Note: the PDK is modified. The flow below ran on IHP SG13G2 with a modified .lib file, in which the cells' delays, pin capacitances and power were randomly rescaled. The results are therefore not those of the original IHP SG13G2. The other PDK files (.lef, .gds, wire RC) are unchanged.

`src/rtl/serial_full_adder.sv`:
```
// serial_full_adder: bit-serial A+B+Cin using one full-adder cell and a registered carry, LSB first
module serial_full_adder #(
    parameter int WIDTH = 8
) (
    input  logic             clk,
    input  logic             rst_n,
    input  logic             start,
    input  logic [WIDTH-1:0] A,
    input  logic [WIDTH-1:0] B,
    input  logic             Cin,
    output logic [WIDTH-1:0] Sum,
    output logic             Cout,
    output logic             busy,
    output logic             done
);
    localparam int CW = $clog2(WIDTH);
    typedef enum logic [1:0] {IDLE, ADD, DONE} state_t;
    state_t state;
    logic [WIDTH-1:0] a_sh;
    logic [WIDTH-1:0] b_sh;
    logic [CW-1:0] cnt;
    logic carry;
    logic s;
    logic co;
    logic last;
    always_comb begin
        s    = a_sh[0] ^ b_sh[0] ^ carry;
        co   = (a_sh[0] & b_sh[0]) | (carry & (a_sh[0] ^ b_sh[0]));
        last = cnt == CW'(WIDTH - 1);
        busy = state == ADD;
        done = state == DONE;
    end
    // start during ADD is deliberately ignored; only IDLE and DONE accept a new operation
    always_ff @(posedge clk) begin
        if (!rst_n) begin
            state <= IDLE;
            a_sh  <= '0;
            b_sh  <= '0;
            cnt   <= '0;
            carry <= 1'b0;
            Sum   <= '0;
            Cout  <= 1'b0;
        end else if (start && state != ADD) begin
            state <= ADD;
            a_sh  <= A;
            b_sh  <= B;
            cnt   <= '0;
            carry <= Cin;
            Sum   <= '0;
            Cout  <= 1'b0;
        end else if (state == ADD) begin
            a_sh  <= a_sh >> 1;
            b_sh  <= b_sh >> 1;
            carry <= co;
            Sum   <= {s, Sum[WIDTH-1:1]};
            cnt   <= last ? cnt : cnt + CW'(1);
            Cout  <= last ? co : Cout;
            state <= last ? DONE : ADD;
        end else if (state == DONE) begin
            state <= IDLE;
        end
    end
endmodule

```
`config.mk`:
```
export PLATFORM = ihp-sg13g2
export DESIGN_NAME = serial_full_adder
export DESIGN_NICKNAME = d
export VERILOG_FILES = /design/src/rtl/serial_full_adder.sv
export SDC_FILE = /design/constraint.sdc
export NUM_CORES = 1
export LEC_CHECK = 0
export BUFFER_PORTS_ARGS = -buffer_cell sg13g2_buf_2
export CAP_MARGIN = 20
export CORE_ASPECT_RATIO = 1.2
export CORE_MARGIN = 30
export CORE_UTILIZATION = 55
export CTS_CLUSTER_DIAMETER = 200
export DETAILED_ROUTE_END_ITERATION = 7
export GPL_TIMING_DRIVEN = 1
export LIB_FILES = /design/modified/sg13g2_stdcell_typ_1p20V_25C.lib
export PLACE_DENSITY = 0.83
export SLEW_MARGIN = 40
export SYNTH_ARGS = -nofsm -noshare
export SYNTH_HDL_FRONTEND = slang
export SYNTH_SLANG_ARGS = --single-unit
```
`constraint.sdc`:
```
create_clock -name clk -period 1.4 [get_ports clk]
set_input_delay 0.28 -clock clk [delete_from_list [all_inputs] [get_ports clk]]
set_output_delay 0.28 -clock clk [all_outputs]
set_load 0.01 [all_outputs]
```
`ihp-sg13g2_excerpts/config.mk`:
```
# From ihp-sg13g2/config.mk (excerpt)
# A value set with ?= is a default, which the design's own settings replace.
export DONT_USE_CELLS += \
sg13g2_lgcp_1 \
sg13g2_sighold \
sg13g2_slgcp_1 \
sg13g2_dfrbp_2
export MIN_ROUTING_LAYER    ?= Metal2
export MAX_ROUTING_LAYER    ?= Metal5
```
`ihp-sg13g2_excerpts/tech.lef`:
```
# From ihp-sg13g2/lef/sg13g2_tech.lef (excerpt)
LAYER Metal1
  TYPE ROUTING ;
  DIRECTION HORIZONTAL ;
  PITCH 0.42 ;
  WIDTH 0.16 ;
END Metal1
LAYER Metal2
  TYPE ROUTING ;
  DIRECTION VERTICAL ;
  PITCH 0.48 ;
  WIDTH 0.20 ;
END Metal2
LAYER Metal3
  TYPE ROUTING ;
  DIRECTION HORIZONTAL ;
  PITCH 0.42 ;
  WIDTH 0.20 ;
END Metal3
LAYER Metal4
  TYPE ROUTING ;
  DIRECTION VERTICAL ;
  PITCH 0.48 ;
  WIDTH 0.20 ;
END Metal4
LAYER Metal5
  TYPE ROUTING ;
  DIRECTION HORIZONTAL ;
  PITCH 0.42 ;
  WIDTH 0.20 ;
END Metal5
# From ihp-sg13g2/lef/sg13g2_stdcell.lef (excerpt)
SITE CoreSite
  CLASS CORE ;
  SIZE 0.48 BY 3.78 ;
END CoreSite
```
`ihp-sg13g2_excerpts/setRC.tcl`:
```
# From ihp-sg13g2/setRC.tcl (excerpt)
# kohm/um and pF/um, for estimates until the routed wires are extracted.
set_layer_rc -layer Metal2 -resistance 2.53519E-03 -capacitance 1.69121E-04
set_layer_rc -layer Metal3 -resistance 1.54329E-03 -capacitance 1.82832E-04
set_layer_rc -layer Metal4 -resistance 6.31424E-04 -capacitance 1.66454E-04
set_layer_rc -layer Metal5 -resistance 6.84051E-04 -capacitance 8.57431E-05
set_wire_rc -signal -resistance 2.07259E-03 -capacitance 1.73072E-04
set_wire_rc -clock -resistance 2.48603E-03 -capacitance 1.44812E-04
```
`ihp-sg13g2_excerpts/modified/cells.lib`:
```
/* modified .lib (not the original values) */
/* Excerpt of the modified library that the flow read. Cells: for some kinds of gate, the type with
   the most total area after synthesis. It also covers part of the worst setup path after layout.
   Some of that path's arcs have their delay table, with only the index points near the path's slews
   and loads. Further tables are examples, with their first few index points only. Other cells,
   attributes and tables are omitted. */
/* /design/modified/sg13g2_stdcell_typ_1p20V_25C.lib (modified) */
library (sg13g2_stdcell_typ_1p20V_25C) {
  delay_model : table_lookup;
  capacitive_load_unit (1,pf);
  leakage_power_unit : "1pW";
  time_unit : "1ns";
  voltage_unit : "1V";
  nom_voltage : 1.2;
  power_lut_template (POWER_7x7ds1) {
    variable_1 : input_transition_time;
    variable_2 : total_output_net_capacitance;
  }
  lu_table_template (TIMING_DELAY_7x7ds1) {
    variable_1 : input_net_transition;
    variable_2 : total_output_net_capacitance;
  }
  power_lut_template (passive_POWER_7x1ds1) {
    variable_1 : input_transition_time;
  }
  cell (sg13g2_a21oi_1) {
    area : 9.072;
    cell_leakage_power : 48.0803;
    pin (Y) {
      direction : "output";
      function : "!((A1*A2)+B1)";
      max_capacitance : 0.3;
      timing () {
        related_pin : "A1";
        timing_sense : negative_unate;
        timing_type : combinational;
        cell_rise (TIMING_DELAY_7x7ds1) {
          index_1 ("0.0186, 0.0966");
          index_2 ("0.001, 0.0234");
          values ( \
            "0.0497248, 0.189425", \
            "0.0770067, 0.223832" \
          );
        }
      }
    }
    pin (A1) {
      direction : "input";
      capacitance : 0.0029235;
      rise_capacitance : 0.00289634;
      fall_capacitance : 0.00295066;
    }
    pin (A2) {
      direction : "input";
      capacitance : 0.00295801;
      rise_capacitance : 0.00300295;
      fall_capacitance : 0.00291307;
    }
    pin (B1) {
      direction : "input";
      capacitance : 0.00279194;
      rise_capacitance : 0.00286034;
      fall_capacitance : 0.00272356;
    }
  }
  cell (sg13g2_and2_1) {
    area : 9.072;
    cell_leakage_power : 108.712;
    pin (X) {
      direction : "output";
      function : "(A*B)";
      max_capacitance : 0.3;
      timing () {
        related_pin : "A";
        timing_sense : positive_unate;
        timing_type : combinational;
        cell_rise (TIMING_DELAY_7x7ds1) {
          index_1 ("0.0186, 0.0966");
          index_2 ("0.001, 0.0234");
          values ( \
            "0.105413, 0.21478", \
            "0.156595, 0.26751" \
          );
        }
      }
      internal_power () {
        related_pin : "B";
        rise_power (POWER_7x7ds1) {
          index_1 ("0.0186, 0.0966");
          index_2 ("0.001, 0.0234, 0.039");
          values ( \
            "0.0055624, 0.00584888, 0.00585056", \
            "0.00538691, 0.00564337, 0.00571194" \
          );
        }
      }
    }
    pin (A) {
      direction : "input";
      capacitance : 0.00165266;
      rise_capacitance : 0.00165384;
      fall_capacitance : 0.00165148;
    }
    pin (B) {
      direction : "input";
      capacitance : 0.00164848;
      rise_capacitance : 0.00168317;
      fall_capacitance : 0.00161378;
    }
  }
  cell (sg13g2_buf_16) {
    area : 45.36;
    pin (X) {
      direction : "output";
      function : "A";
      max_capacitance : 4.8;
      timing () {
        related_pin : "A";
        timing_sense : positive_unate;
        timing_type : combinational;
        cell_rise (TIMING_DELAY_7x7ds1) {
          index_1 ("0.0186, 0.0966, 0.174");
          index_2 ("0.001, 0.3744, 0.624");
          values ( \
            "0.0833947, 0.193614, 0.259264", \
            "0.139479, 0.251476, 0.316989", \
            "0.175859, 0.29086, 0.356082" \
          );
        }
      }
    }
    pin (A) {
      direction : "input";
      capacitance : 0.0143219;
      rise_capacitance : 0.0145621;
      fall_capacitance : 0.0140818;
    }
  }
  cell (sg13g2_buf_8) {
    area : 23.5872;
    cell_leakage_power : 332.491;
    pin (X) {
      direction : "output";
      function : "A";
      max_capacitance : 2.4;
      timing () {
        related_pin : "A";
        timing_sense : positive_unate;
        timing_type : combinational;
        cell_rise (TIMING_DELAY_7x7ds1) {
          index_1 ("0.0186, 0.0966, 0.174");
          index_2 ("0.001, 0.1872");
          values ( \
            "0.0832469, 0.191779", \
            "0.139581, 0.249866", \
            "0.176231, 0.289441" \
          );
        }
      }
    }
    pin (A) {
      direction : "input";
      capacitance : 0.00719526;
      rise_capacitance : 0.00731543;
      fall_capacitance : 0.00707508;
    }
  }
  cell (sg13g2_dfrbpq_1) {
    area : 48.9888;
    cell_leakage_power : 290.994;
    pin (Q) {
      direction : "output";
      function : "IQ";
      max_capacitance : 0.3;
    }
    pin (CLK) {
      direction : "input";
      capacitance : 0.00227114;
      rise_capacitance : 0.00243487;
      fall_capacitance : 0.00208012;
      internal_power () {
        rise_power (passive_POWER_7x1ds1) {
          index_1 ("0.0186, 0.0966");
          values ( \
            "0.0079537, 0.00767556" \
          );
        }
      }
    }
    pin (D) {
      direction : "input";
      capacitance : 0.00116409;
      rise_capacitance : 0.00115581;
      fall_capacitance : 0.00117237;
    }
    pin (RESET_B) {
      direction : "input";
      capacitance : 0.00417106;
      rise_capacitance : 0.0041792;
      fall_capacitance : 0.00416427;
    }
    ff (IQ,IQN) {
      clear : "RESET_B'";
      clocked_on : "CLK";
      next_state : "D";
    }
  }
  cell (sg13g2_dfrbpq_2) {
    area : 50.8032;
    pin (Q) {
      direction : "output";
      function : "IQ";
      max_capacitance : 0.6;
      timing () {
        related_pin : "CLK";
        timing_sense : non_unate;
        timing_type : rising_edge;
        cell_fall (TIMING_DELAY_7x7ds1) {
          index_1 ("0.0186, 0.0966");
          index_2 ("0.001, 0.0468");
          values ( \
            "0.286889, 0.394171", \
            "0.351522, 0.458679" \
          );
        }
      }
    }
    pin (CLK) {
      direction : "input";
      capacitance : 0.00227883;
      rise_capacitance : 0.00244284;
      fall_capacitance : 0.00208748;
    }
    pin (D) {
      direction : "input";
      capacitance : 0.00116709;
      rise_capacitance : 0.00115893;
      fall_capacitance : 0.00117526;
    }
    pin (RESET_B) {
      direction : "input";
      capacitance : 0.00420719;
      rise_capacitance : 0.00421569;
      fall_capacitance : 0.00420011;
    }
    ff (IQ,IQN) {
      clear : "RESET_B'";
      clocked_on : "CLK";
      next_state : "D";
    }
  }
  cell (sg13g2_inv_1) {
    area : 5.4432;
    cell_leakage_power : 47.2524;
    pin (Y) {
      direction : "output";
      function : "!(A)";
      max_capacitance : 0.3;
    }
    pin (A) {
      direction : "input";
      capacitance : 0.00206456;
      rise_capacitance : 0.00210182;
      fall_capacitance : 0.00202731;
    }
  }
  cell (sg13g2_inv_8) {
    area : 18.144;
    pin (Y) {
      direction : "output";
      function : "!(A)";
      max_capacitance : 2.4;
      timing () {
        related_pin : "A";
        timing_sense : negative_unate;
        timing_type : combinational;
        cell_rise (TIMING_DELAY_7x7ds1) {
          index_1 ("0.0186, 0.0966");
          index_2 ("0.001, 0.1872");
          values ( \
            "0.0249875, 0.129481", \
            "0.0459759, 0.194333" \
          );
        }
      }
    }
    pin (A) {
      direction : "input";
      capacitance : 0.0161645;
      rise_capacitance : 0.0164535;
      fall_capacitance : 0.0158755;
    }
  }
  cell (sg13g2_mux2_1) {
    area : 18.144;
    cell_leakage_power : 118.243;
    pin (X) {
      direction : "output";
      function : "(!S*A0)+(S*A1)";
      max_capacitance : 0.3;
      timing () {
        related_pin : "A0";
        timing_sense : positive_unate;
        timing_type : combinational;
        cell_rise (TIMING_DELAY_7x7ds1) {
          index_1 ("0.0186, 0.0966");
          index_2 ("0.001, 0.0234, 0.039");
          values ( \
            "0.0769849, 0.1458, 0.189055", \
            "0.111591, 0.18073, 0.22408" \
          );
        }
      }
      internal_power () {
        related_pin : "S";
        rise_power (POWER_7x7ds1) {
          index_1 ("0.0186, 0.0966, 0.174");
          index_2 ("0.001, 0.0234");
          values ( \
            "0.00553683, 0.005769", \
            "0.00548111, 0.00570151", \
            "0.00546208, 0.00563929" \
          );
        }
      }
    }
    pin (A0) {
      direction : "input";
      capacitance : 0.00194638;
      rise_capacitance : 0.00197611;
      fall_capacitance : 0.00191666;
    }
    pin (A1) {
      direction : "input";
      capacitance : 0.00201923;
      rise_capacitance : 0.00204883;
      fall_capacitance : 0.00198962;
    }
    pin (S) {
      direction : "input";
      capacitance : 0.00353522;
      rise_capacitance : 0.00356761;
      fall_capacitance : 0.00350282;
    }
  }
  cell (sg13g2_nand2_1) {
    area : 7.2576;
    cell_leakage_power : 35.7481;
    pin (Y) {
      direction : "output";
      function : "!(A*B)";
      max_capacitance : 0.3;
    }
    pin (A) {
      direction : "input";
      capacitance : 0.00193357;
      rise_capacitance : 0.00196152;
      fall_capacitance : 0.00190563;
    }
    pin (B) {
      direction : "input";
      capacitance : 0.00199534;
      rise_capacitance : 0.00207434;
      fall_capacitance : 0.00191633;
    }
  }
  cell (sg13g2_nand2b_2) {
    area : 14.5152;
    pin (Y) {
      direction : "output";
      function : "!(!A_N*B)";
      max_capacitance : 0.6;
      timing () {
        related_pin : "A_N";
        timing_sense : positive_unate;
        timing_type : combinational;
        cell_fall (TIMING_DELAY_7x7ds1) {
          index_1 ("0.0186, 0.0966");
          index_2 ("0.001, 0.0468");
          values ( \
            "0.0858979, 0.191998", \
            "0.124835, 0.231164" \
          );
        }
      }
    }
    pin (A_N) {
      direction : "input";
      capacitance : 0.00147379;
      rise_capacitance : 0.0014955;
      fall_capacitance : 0.00145208;
    }
    pin (B) {
      direction : "input";
      capacitance : 0.00376249;
      rise_capacitance : 0.00382461;
      fall_capacitance : 0.00370037;
    }
  }
  cell (sg13g2_nor2_1) {
    area : 7.2576;
    cell_leakage_power : 38.1448;
    pin (Y) {
      direction : "output";
      function : "!(A+B)";
      max_capacitance : 0.3;
      timing () {
        related_pin : "A";
        timing_sense : negative_unate;
        timing_type : combinational;
        cell_rise (TIMING_DELAY_7x7ds1) {
          index_1 ("0.0186, 0.0966, 0.174");
          index_2 ("0.001, 0.0234");
          values ( \
            "0.049918, 0.205771", \
            "0.0780766, 0.242808", \
            "0.0933769, 0.275123" \
          );
        }
      }
    }
    pin (A) {
      direction : "input";
      capacitance : 0.00234132;
      rise_capacitance : 0.00231938;
      fall_capacitance : 0.00236327;
    }
    pin (B) {
      direction : "input";
      capacitance : 0.00224768;
      rise_capacitance : 0.00230443;
      fall_capacitance : 0.00219091;
    }
  }
  cell (sg13g2_o21ai_1) {
    area : 9.072;
    cell_leakage_power : 112.71;
    pin (Y) {
      direction : "output";
      function : "!((A1+A2)*B1)";
      max_capacitance : 0.3;
      timing () {
        related_pin : "A1";
        timing_sense : negative_unate;
        timing_type : combinational;
        cell_rise (TIMING_DELAY_7x7ds1) {
          index_1 ("0.0186, 0.0966, 0.174");
          index_2 ("0.001, 0.0234");
          values ( \
            "0.103604, 0.346622", \
            "0.14779, 0.39685", \
            "0.17652, 0.439836" \
          );
        }
      }
    }
    pin (A1) {
      direction : "input";
      capacitance : 0.00215779;
      rise_capacitance : 0.00221708;
      fall_capacitance : 0.00209851;
    }
    pin (A2) {
      direction : "input";
      capacitance : 0.00213798;
      rise_capacitance : 0.00225763;
      fall_capacitance : 0.00201834;
    }
    pin (B1) {
      direction : "input";
      capacitance : 0.00205416;
      rise_capacitance : 0.00211176;
      fall_capacitance : 0.00199657;
    }
  }
  cell (sg13g2_or4_1) {
    area : 14.5152;
    cell_leakage_power : 81.9119;
    pin (X) {
      direction : "output";
      function : "(A+B+C+D)";
      max_capacitance : 0.3;
      timing () {
        related_pin : "A";
        timing_sense : positive_unate;
        timing_type : combinational;
        cell_rise (TIMING_DELAY_7x7ds1) {
          index_1 ("0.0186, 0.0966, 0.174");
          index_2 ("0.001, 0.0234");
          values ( \
            "0.0979475, 0.198927", \
            "0.160414, 0.261171", \
            "0.203579, 0.306127" \
          );
        }
      }
    }
    pin (A) {
      direction : "input";
      capacitance : 0.00173386;
      rise_capacitance : 0.00174268;
      fall_capacitance : 0.00172504;
    }
    pin (B) {
      direction : "input";
      capacitance : 0.00167309;
      rise_capacitance : 0.00169661;
      fall_capacitance : 0.00164958;
    }
    pin (C) {
      direction : "input";
      capacitance : 0.00165114;
      rise_capacitance : 0.0016853;
      fall_capacitance : 0.00161699;
    }
    pin (D) {
      direction : "input";
      capacitance : 0.00159613;
      rise_capacitance : 0.001666;
      fall_capacitance : 0.00152627;
    }
  }
  cell (sg13g2_tiehi) {
    area : 7.2576;
    cell_leakage_power : 42.3883;
    pin (L_HI) {
      direction : "output";
      function : "1";
    }
  }
  cell (sg13g2_xnor2_1) {
    area : 14.5152;
    cell_leakage_power : 126.599;
    pin (Y) {
      direction : "output";
      function : "!(A^B)";
      max_capacitance : 0.3;
      timing () {
        related_pin : "A";
        timing_sense : non_unate;
        timing_type : combinational;
        cell_rise (TIMING_DELAY_7x7ds1) {
          index_1 ("0.0186, 0.0966");
          index_2 ("0.001, 0.0234");
          values ( \
            "0.0886656, 0.303856", \
            "0.133559, 0.35629" \
          );
        }
      }
    }
    pin (A) {
      direction : "input";
      capacitance : 0.00500339;
      rise_capacitance : 0.00503293;
      fall_capacitance : 0.00497385;
    }
    pin (B) {
      direction : "input";
      capacitance : 0.0045286;
      rise_capacitance : 0.00454755;
      fall_capacitance : 0.00450964;
    }
  }
}
```
The following results are with the modified .lib, not the original.
# Word level (Yosys, flattened, before mapping)
# Cells that the tools add are included.
# op_classes
addsub	1
eq_ne	4
n_mux	10
n_bitwise	7
n_reduce_logical	7
# op_table
cell	count
8-bit 2-to-1 mux	4
2-bit 2-to-1 mux	3
2-bit AND reduction	2
2-bit nonzero test	2
3-bit by 1-bit adder with 3-bit output (second input constant)	1
3-bit equality test (second input constant)	1
1-bit 2-to-1 mux	3
3-bit nonzero test	1
1-bit AND	2
2-bit by 1-bit equality test with 1-bit output (second input constant)	1
2-bit equality test (second input constant)	1
2-bit by 1-bit inequality test with 1-bit output (second input constant)	1
1-bit NOT	2
2-bit OR reduction	1
1-bit bitwise XOR	2
1-bit logical AND	1
1-bit OR	1
# totals
regBits	31
in_bits	20
output_inout_bits	11
word_cells	37

# Depth between registers and ports, before layout
# depth
word_depth	5
mapped_depth	6
depth_no_buf	4

# Least setup slack after synthesis
# OpenSTA, ideal clock, no wires.
# synth_timing
kind	register to register
from	register state[1]
to	register Cout
setup_ns	0.216
arrival_time_ns	1.015
t_required_ns	1.184
slack_ns	0.169
stages_incl_launch_ff	7
n_path_buf	2
period_less_slack_ns	1.231
cell_sequence	dfrbpq_1 > nand2b_1 > buf_8 > inv_4 > o21ai_1 > buf_8 > a21oi_1
# synth_between
elab_chain_len	3
elab_cells_between_ends	5
cone_classes	eq/ne (2); reduce/logical (3)
# synth_lines
element	line_no	source
from (decl)	18	state_t state;
from (signal assigned)	58	state <= last ? DONE : ADD;
2-bit by 1-bit inequality test with 1-bit output	43	end else if (start && state != ADD) begin
1-bit logical AND	43	
2-bit OR reduction (no source line)	--	
to (signal assigned)	57	Cout <= last ? co : Cout;
to (decl)	12	output logic Cout,
# Several ways; a longest one is shown, not always the timed one.
# A chain may end at the register's enable or synchronous reset.

# Final worst setup path
# layout_timing
from	register state[1]
to	output busy
# layout_between
elab_chain_len	1
# layout_lines
element	line_no	source
2-bit by 1-bit equality test with 1-bit output	30	busy = state == ADD;
to (decl)	13	output logic busy,
# No other way between the ends.

# Use of the excerpt's cells after synthesis
# synth_cell_usage
cell	count	area_um2
dfrbpq_1	31	1518.7
mux2_1	28	508.0
and2_1	16	145.2
nand2_1	20	145.2
a21oi_1	13	117.9
buf_8	3	70.8
o21ai_1	6	54.4
nor2_1	4	29.0
or4_1	1	14.5
xnor2_1	1	14.5
inv_1	2	10.9
tiehi	1	7.3
types not in the excerpt (14)	22	221.4
total	148	2857.7

# Slew, load and delay along the final worst setup path
# Loads are pin plus wire capacitance. Wire resistance can move a delay away from a plain table lookup.
# layout_path_start
kind	register to output
launch_clk_at_ns	0.3284
# layout_path_arcs
cell	arc	edges	input_wire_delay_ns	input_transition_ns	fanout	output_load_pF	cell_delay_ns	t_out_ns
dfrbpq_2	CLK to Q	rise to fall	0.0000	0.0513	3	0.0134	0.3429	0.6713
nand2b_2	A_N to Y	fall to fall	0.0001	0.0578	2	0.0221	0.1544	0.8258
inv_8	A to Y	fall to rise	0.0001	0.0908	4	0.0295	0.0664	0.8923
buf_16	A to X	rise to rise	0.0007	0.0519	8	0.0341	0.1171	1.0102
buf_8	A to X	rise to rise	0.0002	0.0353	1	0.0136	0.1026	1.1130
# layout_capture
arrival_time_ns	1.1133
t_required_ns	1.1200
slack_ns	0.0067

The following results are with the modified .lib, not the original.
==> metrics <==
RSZ-0062 raised after global routing=true; Total GRT Usage=between 4 and 5%; max cap viols=0; Synth top area share=~53%; worst clock skew=0.00756 ns; P_sw=254 µW; fin crit period=approximately 1.4 ns; final hold violation count=0; ANT nets after route=0; I/O pin total=31; synth-to-layout area growth=26.0%; Slew HR=92.6%; max-fanout violation count=0; Initial Util=between 50% and 60%; CTS tree=done; Critical Path AT=about 1.1 ns; total clock sinks=31; Core Area=4940 µm²; commonest non-fill, non-tap cell in the layout=buf_2; Avg Inst Size Synth=approximately 19 µm²; register area share after synthesis=approximately 53%; most frequent cells in the layout=buf_2, tiehi, dfrbpq_1, mux2_1, nand2_1; critical path required time=1.12 ns; DR pass1 iterations=4; total negative slack=0 ns; internal power=1130 µW; DRT iter0 DRCs=85; sequential power share=between 60% and 70%; DRC violations left=0; placed cell count=between 200 and 250; Least-Margin Pin Slew=between 0.15 and 0.2 ns; total grt overflow=0; Placed Area=around 3300 µm²; Worst setup SP type=flop; Finish-stage setup viols=0; Final Non-Filler Cells=approximately 230; TritonCTS Buffers=9; WS Path Type=flop to output port; status=complete, no violations; row count=20; power density cells=just under 400 nW/µm²; share of post-route cells with drive strength above 1=between 20% and 30%; CTS Root Cell=buf_4; # diodes=0; footprint of the multi-input gates=around 1200 µm²; Avg WL per Cell=approximately 24 µm; total power=between 1000 and 1500 µW; Die Wd=between 100 and 150 µm; vias=1151; GP Congestion=around 0.51; H-tree Lvls=3; Setup crit end kind=output port; clock buffer depth=2; Yosys reg bits=31; PortBufs=30; combinational share of power=under 10%; Nets=around 250; initial antenna violation count=0; Fmax=about 720 MHz; Final Core Density=between 70% and 80%; Fillers=224; fin. max-slew vios=0; Tap Cells=0; Clock Latency Late Sink=approximately 0.33 ns; Routed WL=roughly 5300 µm; Reg area=approximately 1500 µm²; largest net degree at the start of global routing=9; vias in the first global route=~1.2k; Mapped Area=between 2000 and 3000 µm²; Clk pin slew, worst setup/hold paths=0.05 ns; HP Class=input pin to flop; Lkg Pwr=0.0683 µW; area leader, netlist=dfrbpq_1; period utilization=between 90% and 100%; largest fanout on the critical path=8; switch share=~18%; vias per inst=about 5.1; Die Area=approximately 17000 µm²; VDD IR max=0.00355 V; hold buffer count at cts=0; first-pass GRT wire length=a little over 8000 µm; Syn Inst Count=148; Die H=between 100 and 150 µm; dpl hpwl=around 4100 µm; Yosys Warn Count=1; synth top area cells=dfrbpq_1, mux2_1, and2_1; clock power share=approximately 25%; R2R Setup Slk=~0.03 ns; Final Instance Area=3600 µm²; Distinct cells, synth=26
-- worst paths after layout --
| kind | start | to | cells past startpoint |
|---|---|---|---|
| worst max-delay path | state[1] | busy | 4 |
| worst min-delay path | rst_n | Sum[7] | 3 |
| worst max register to register | state[1] | cnt[1] | 6 |
| worst min register to register | Sum[4] | Sum[3] | 2 |
-- layout make-up --
| type | count | area share [%] |
|---|---|---|
| clock buffer | 10 | 3.88 |
| inverter | 3 | 0.806 |
| multi-input combinational | 104 | 33.2 |
| sequential | 31 | 42.2 |
| tie | 31 | 6.25 |
| timing repair buffer | 46 | 13.6 |
-- stage by stage --
stage,hold slack (ns),setup slack [ns]
2_1_floorplan,0.429,0.169
3_3_place_gp,0.441,0.128
3_5_place_dp,0.453,0.0831
4_1_cts,0.227,-0.0283
5_1_grt,0.227,-0.0622
6_report,0.258,0.00673
-- routing by layer --
| layer | wire length (µm) | share of wire [%] | global-route usage, % | up-vias |
|---|---|---|---|---|
| Metal4 | 88 | 1.7 | 0 | 0 |
| Metal5 | 0 | 0 | 0 | - |
| Metal3 | 2140 | 40 | 6.11 | 14 |
| Metal2 | 3090 | 58 | 11.9 | 487 |
| Metal1 | - | - | - | 650 |
-- sequential cells by signal, summed over array words and instances (netlist names) --
name and cells:
cnt 3, Cout 1, carry 1, b_sh 8, state 2, Sum 8
a_sh 8
-- repair_timing --
action / CTS / global route
endpoints found under the setup margin: 1 / 25
pin swaps: 0 / 0
hold endpoints to repair: 0 / 0
setup buffers: 1 / 3
resized for setup: 5 / 13
-- power by group through the flow --
stage	registers, µW	clock network [µW]	logic [µW]
2_1_floorplan	911	0	86.2
3_3_place_gp	914	0	109
3_5_place_dp	917	0	116
4_1_cts	904	356	123
5_1_grt	906	392	152
6_report	904	346	137
-- cells by family (layout without fill, tap and decap cells) --
logic type	after synthesis	count (layout)	share of synthesized area, %
mux	28	28	17.8
simple gates	55	55	16.9
buf+inv	12	59	4.89
compound gates	19	19	6.03
flops	31	31	53.1
other cells	1	31	0.254
xor+xnor	2	2	1.02
-- critical path: stages (launching register included) --
cell      delay, ns
dfrbpq_2       0.34
nand2b_2       0.15
inv_8          0.07
buf_16         0.12
buf_8          0.10
-- synthesized netlist by cell type --
master	n
dfrbpq_1	31
mux2_1	28
nand2_1	20
and2_1	16
a21oi_1	13
o21ai_1	6
buf_1	4
nor2_1	4
buf_8	3
and3_1	2
buf_2	2
inv_1	2
nand2b_1	2
nor2b_1	2
nor3_1	2
and4_1	1
inv_4	1
nand3_1	1
nand3b_1	1
nand4_1	1
nor2b_2	1
or2_1	1
or4_1	1
tiehi	1
xnor2_1	1
xor2_1	1
No activity file was read; power rests on OpenSTA's default activity.
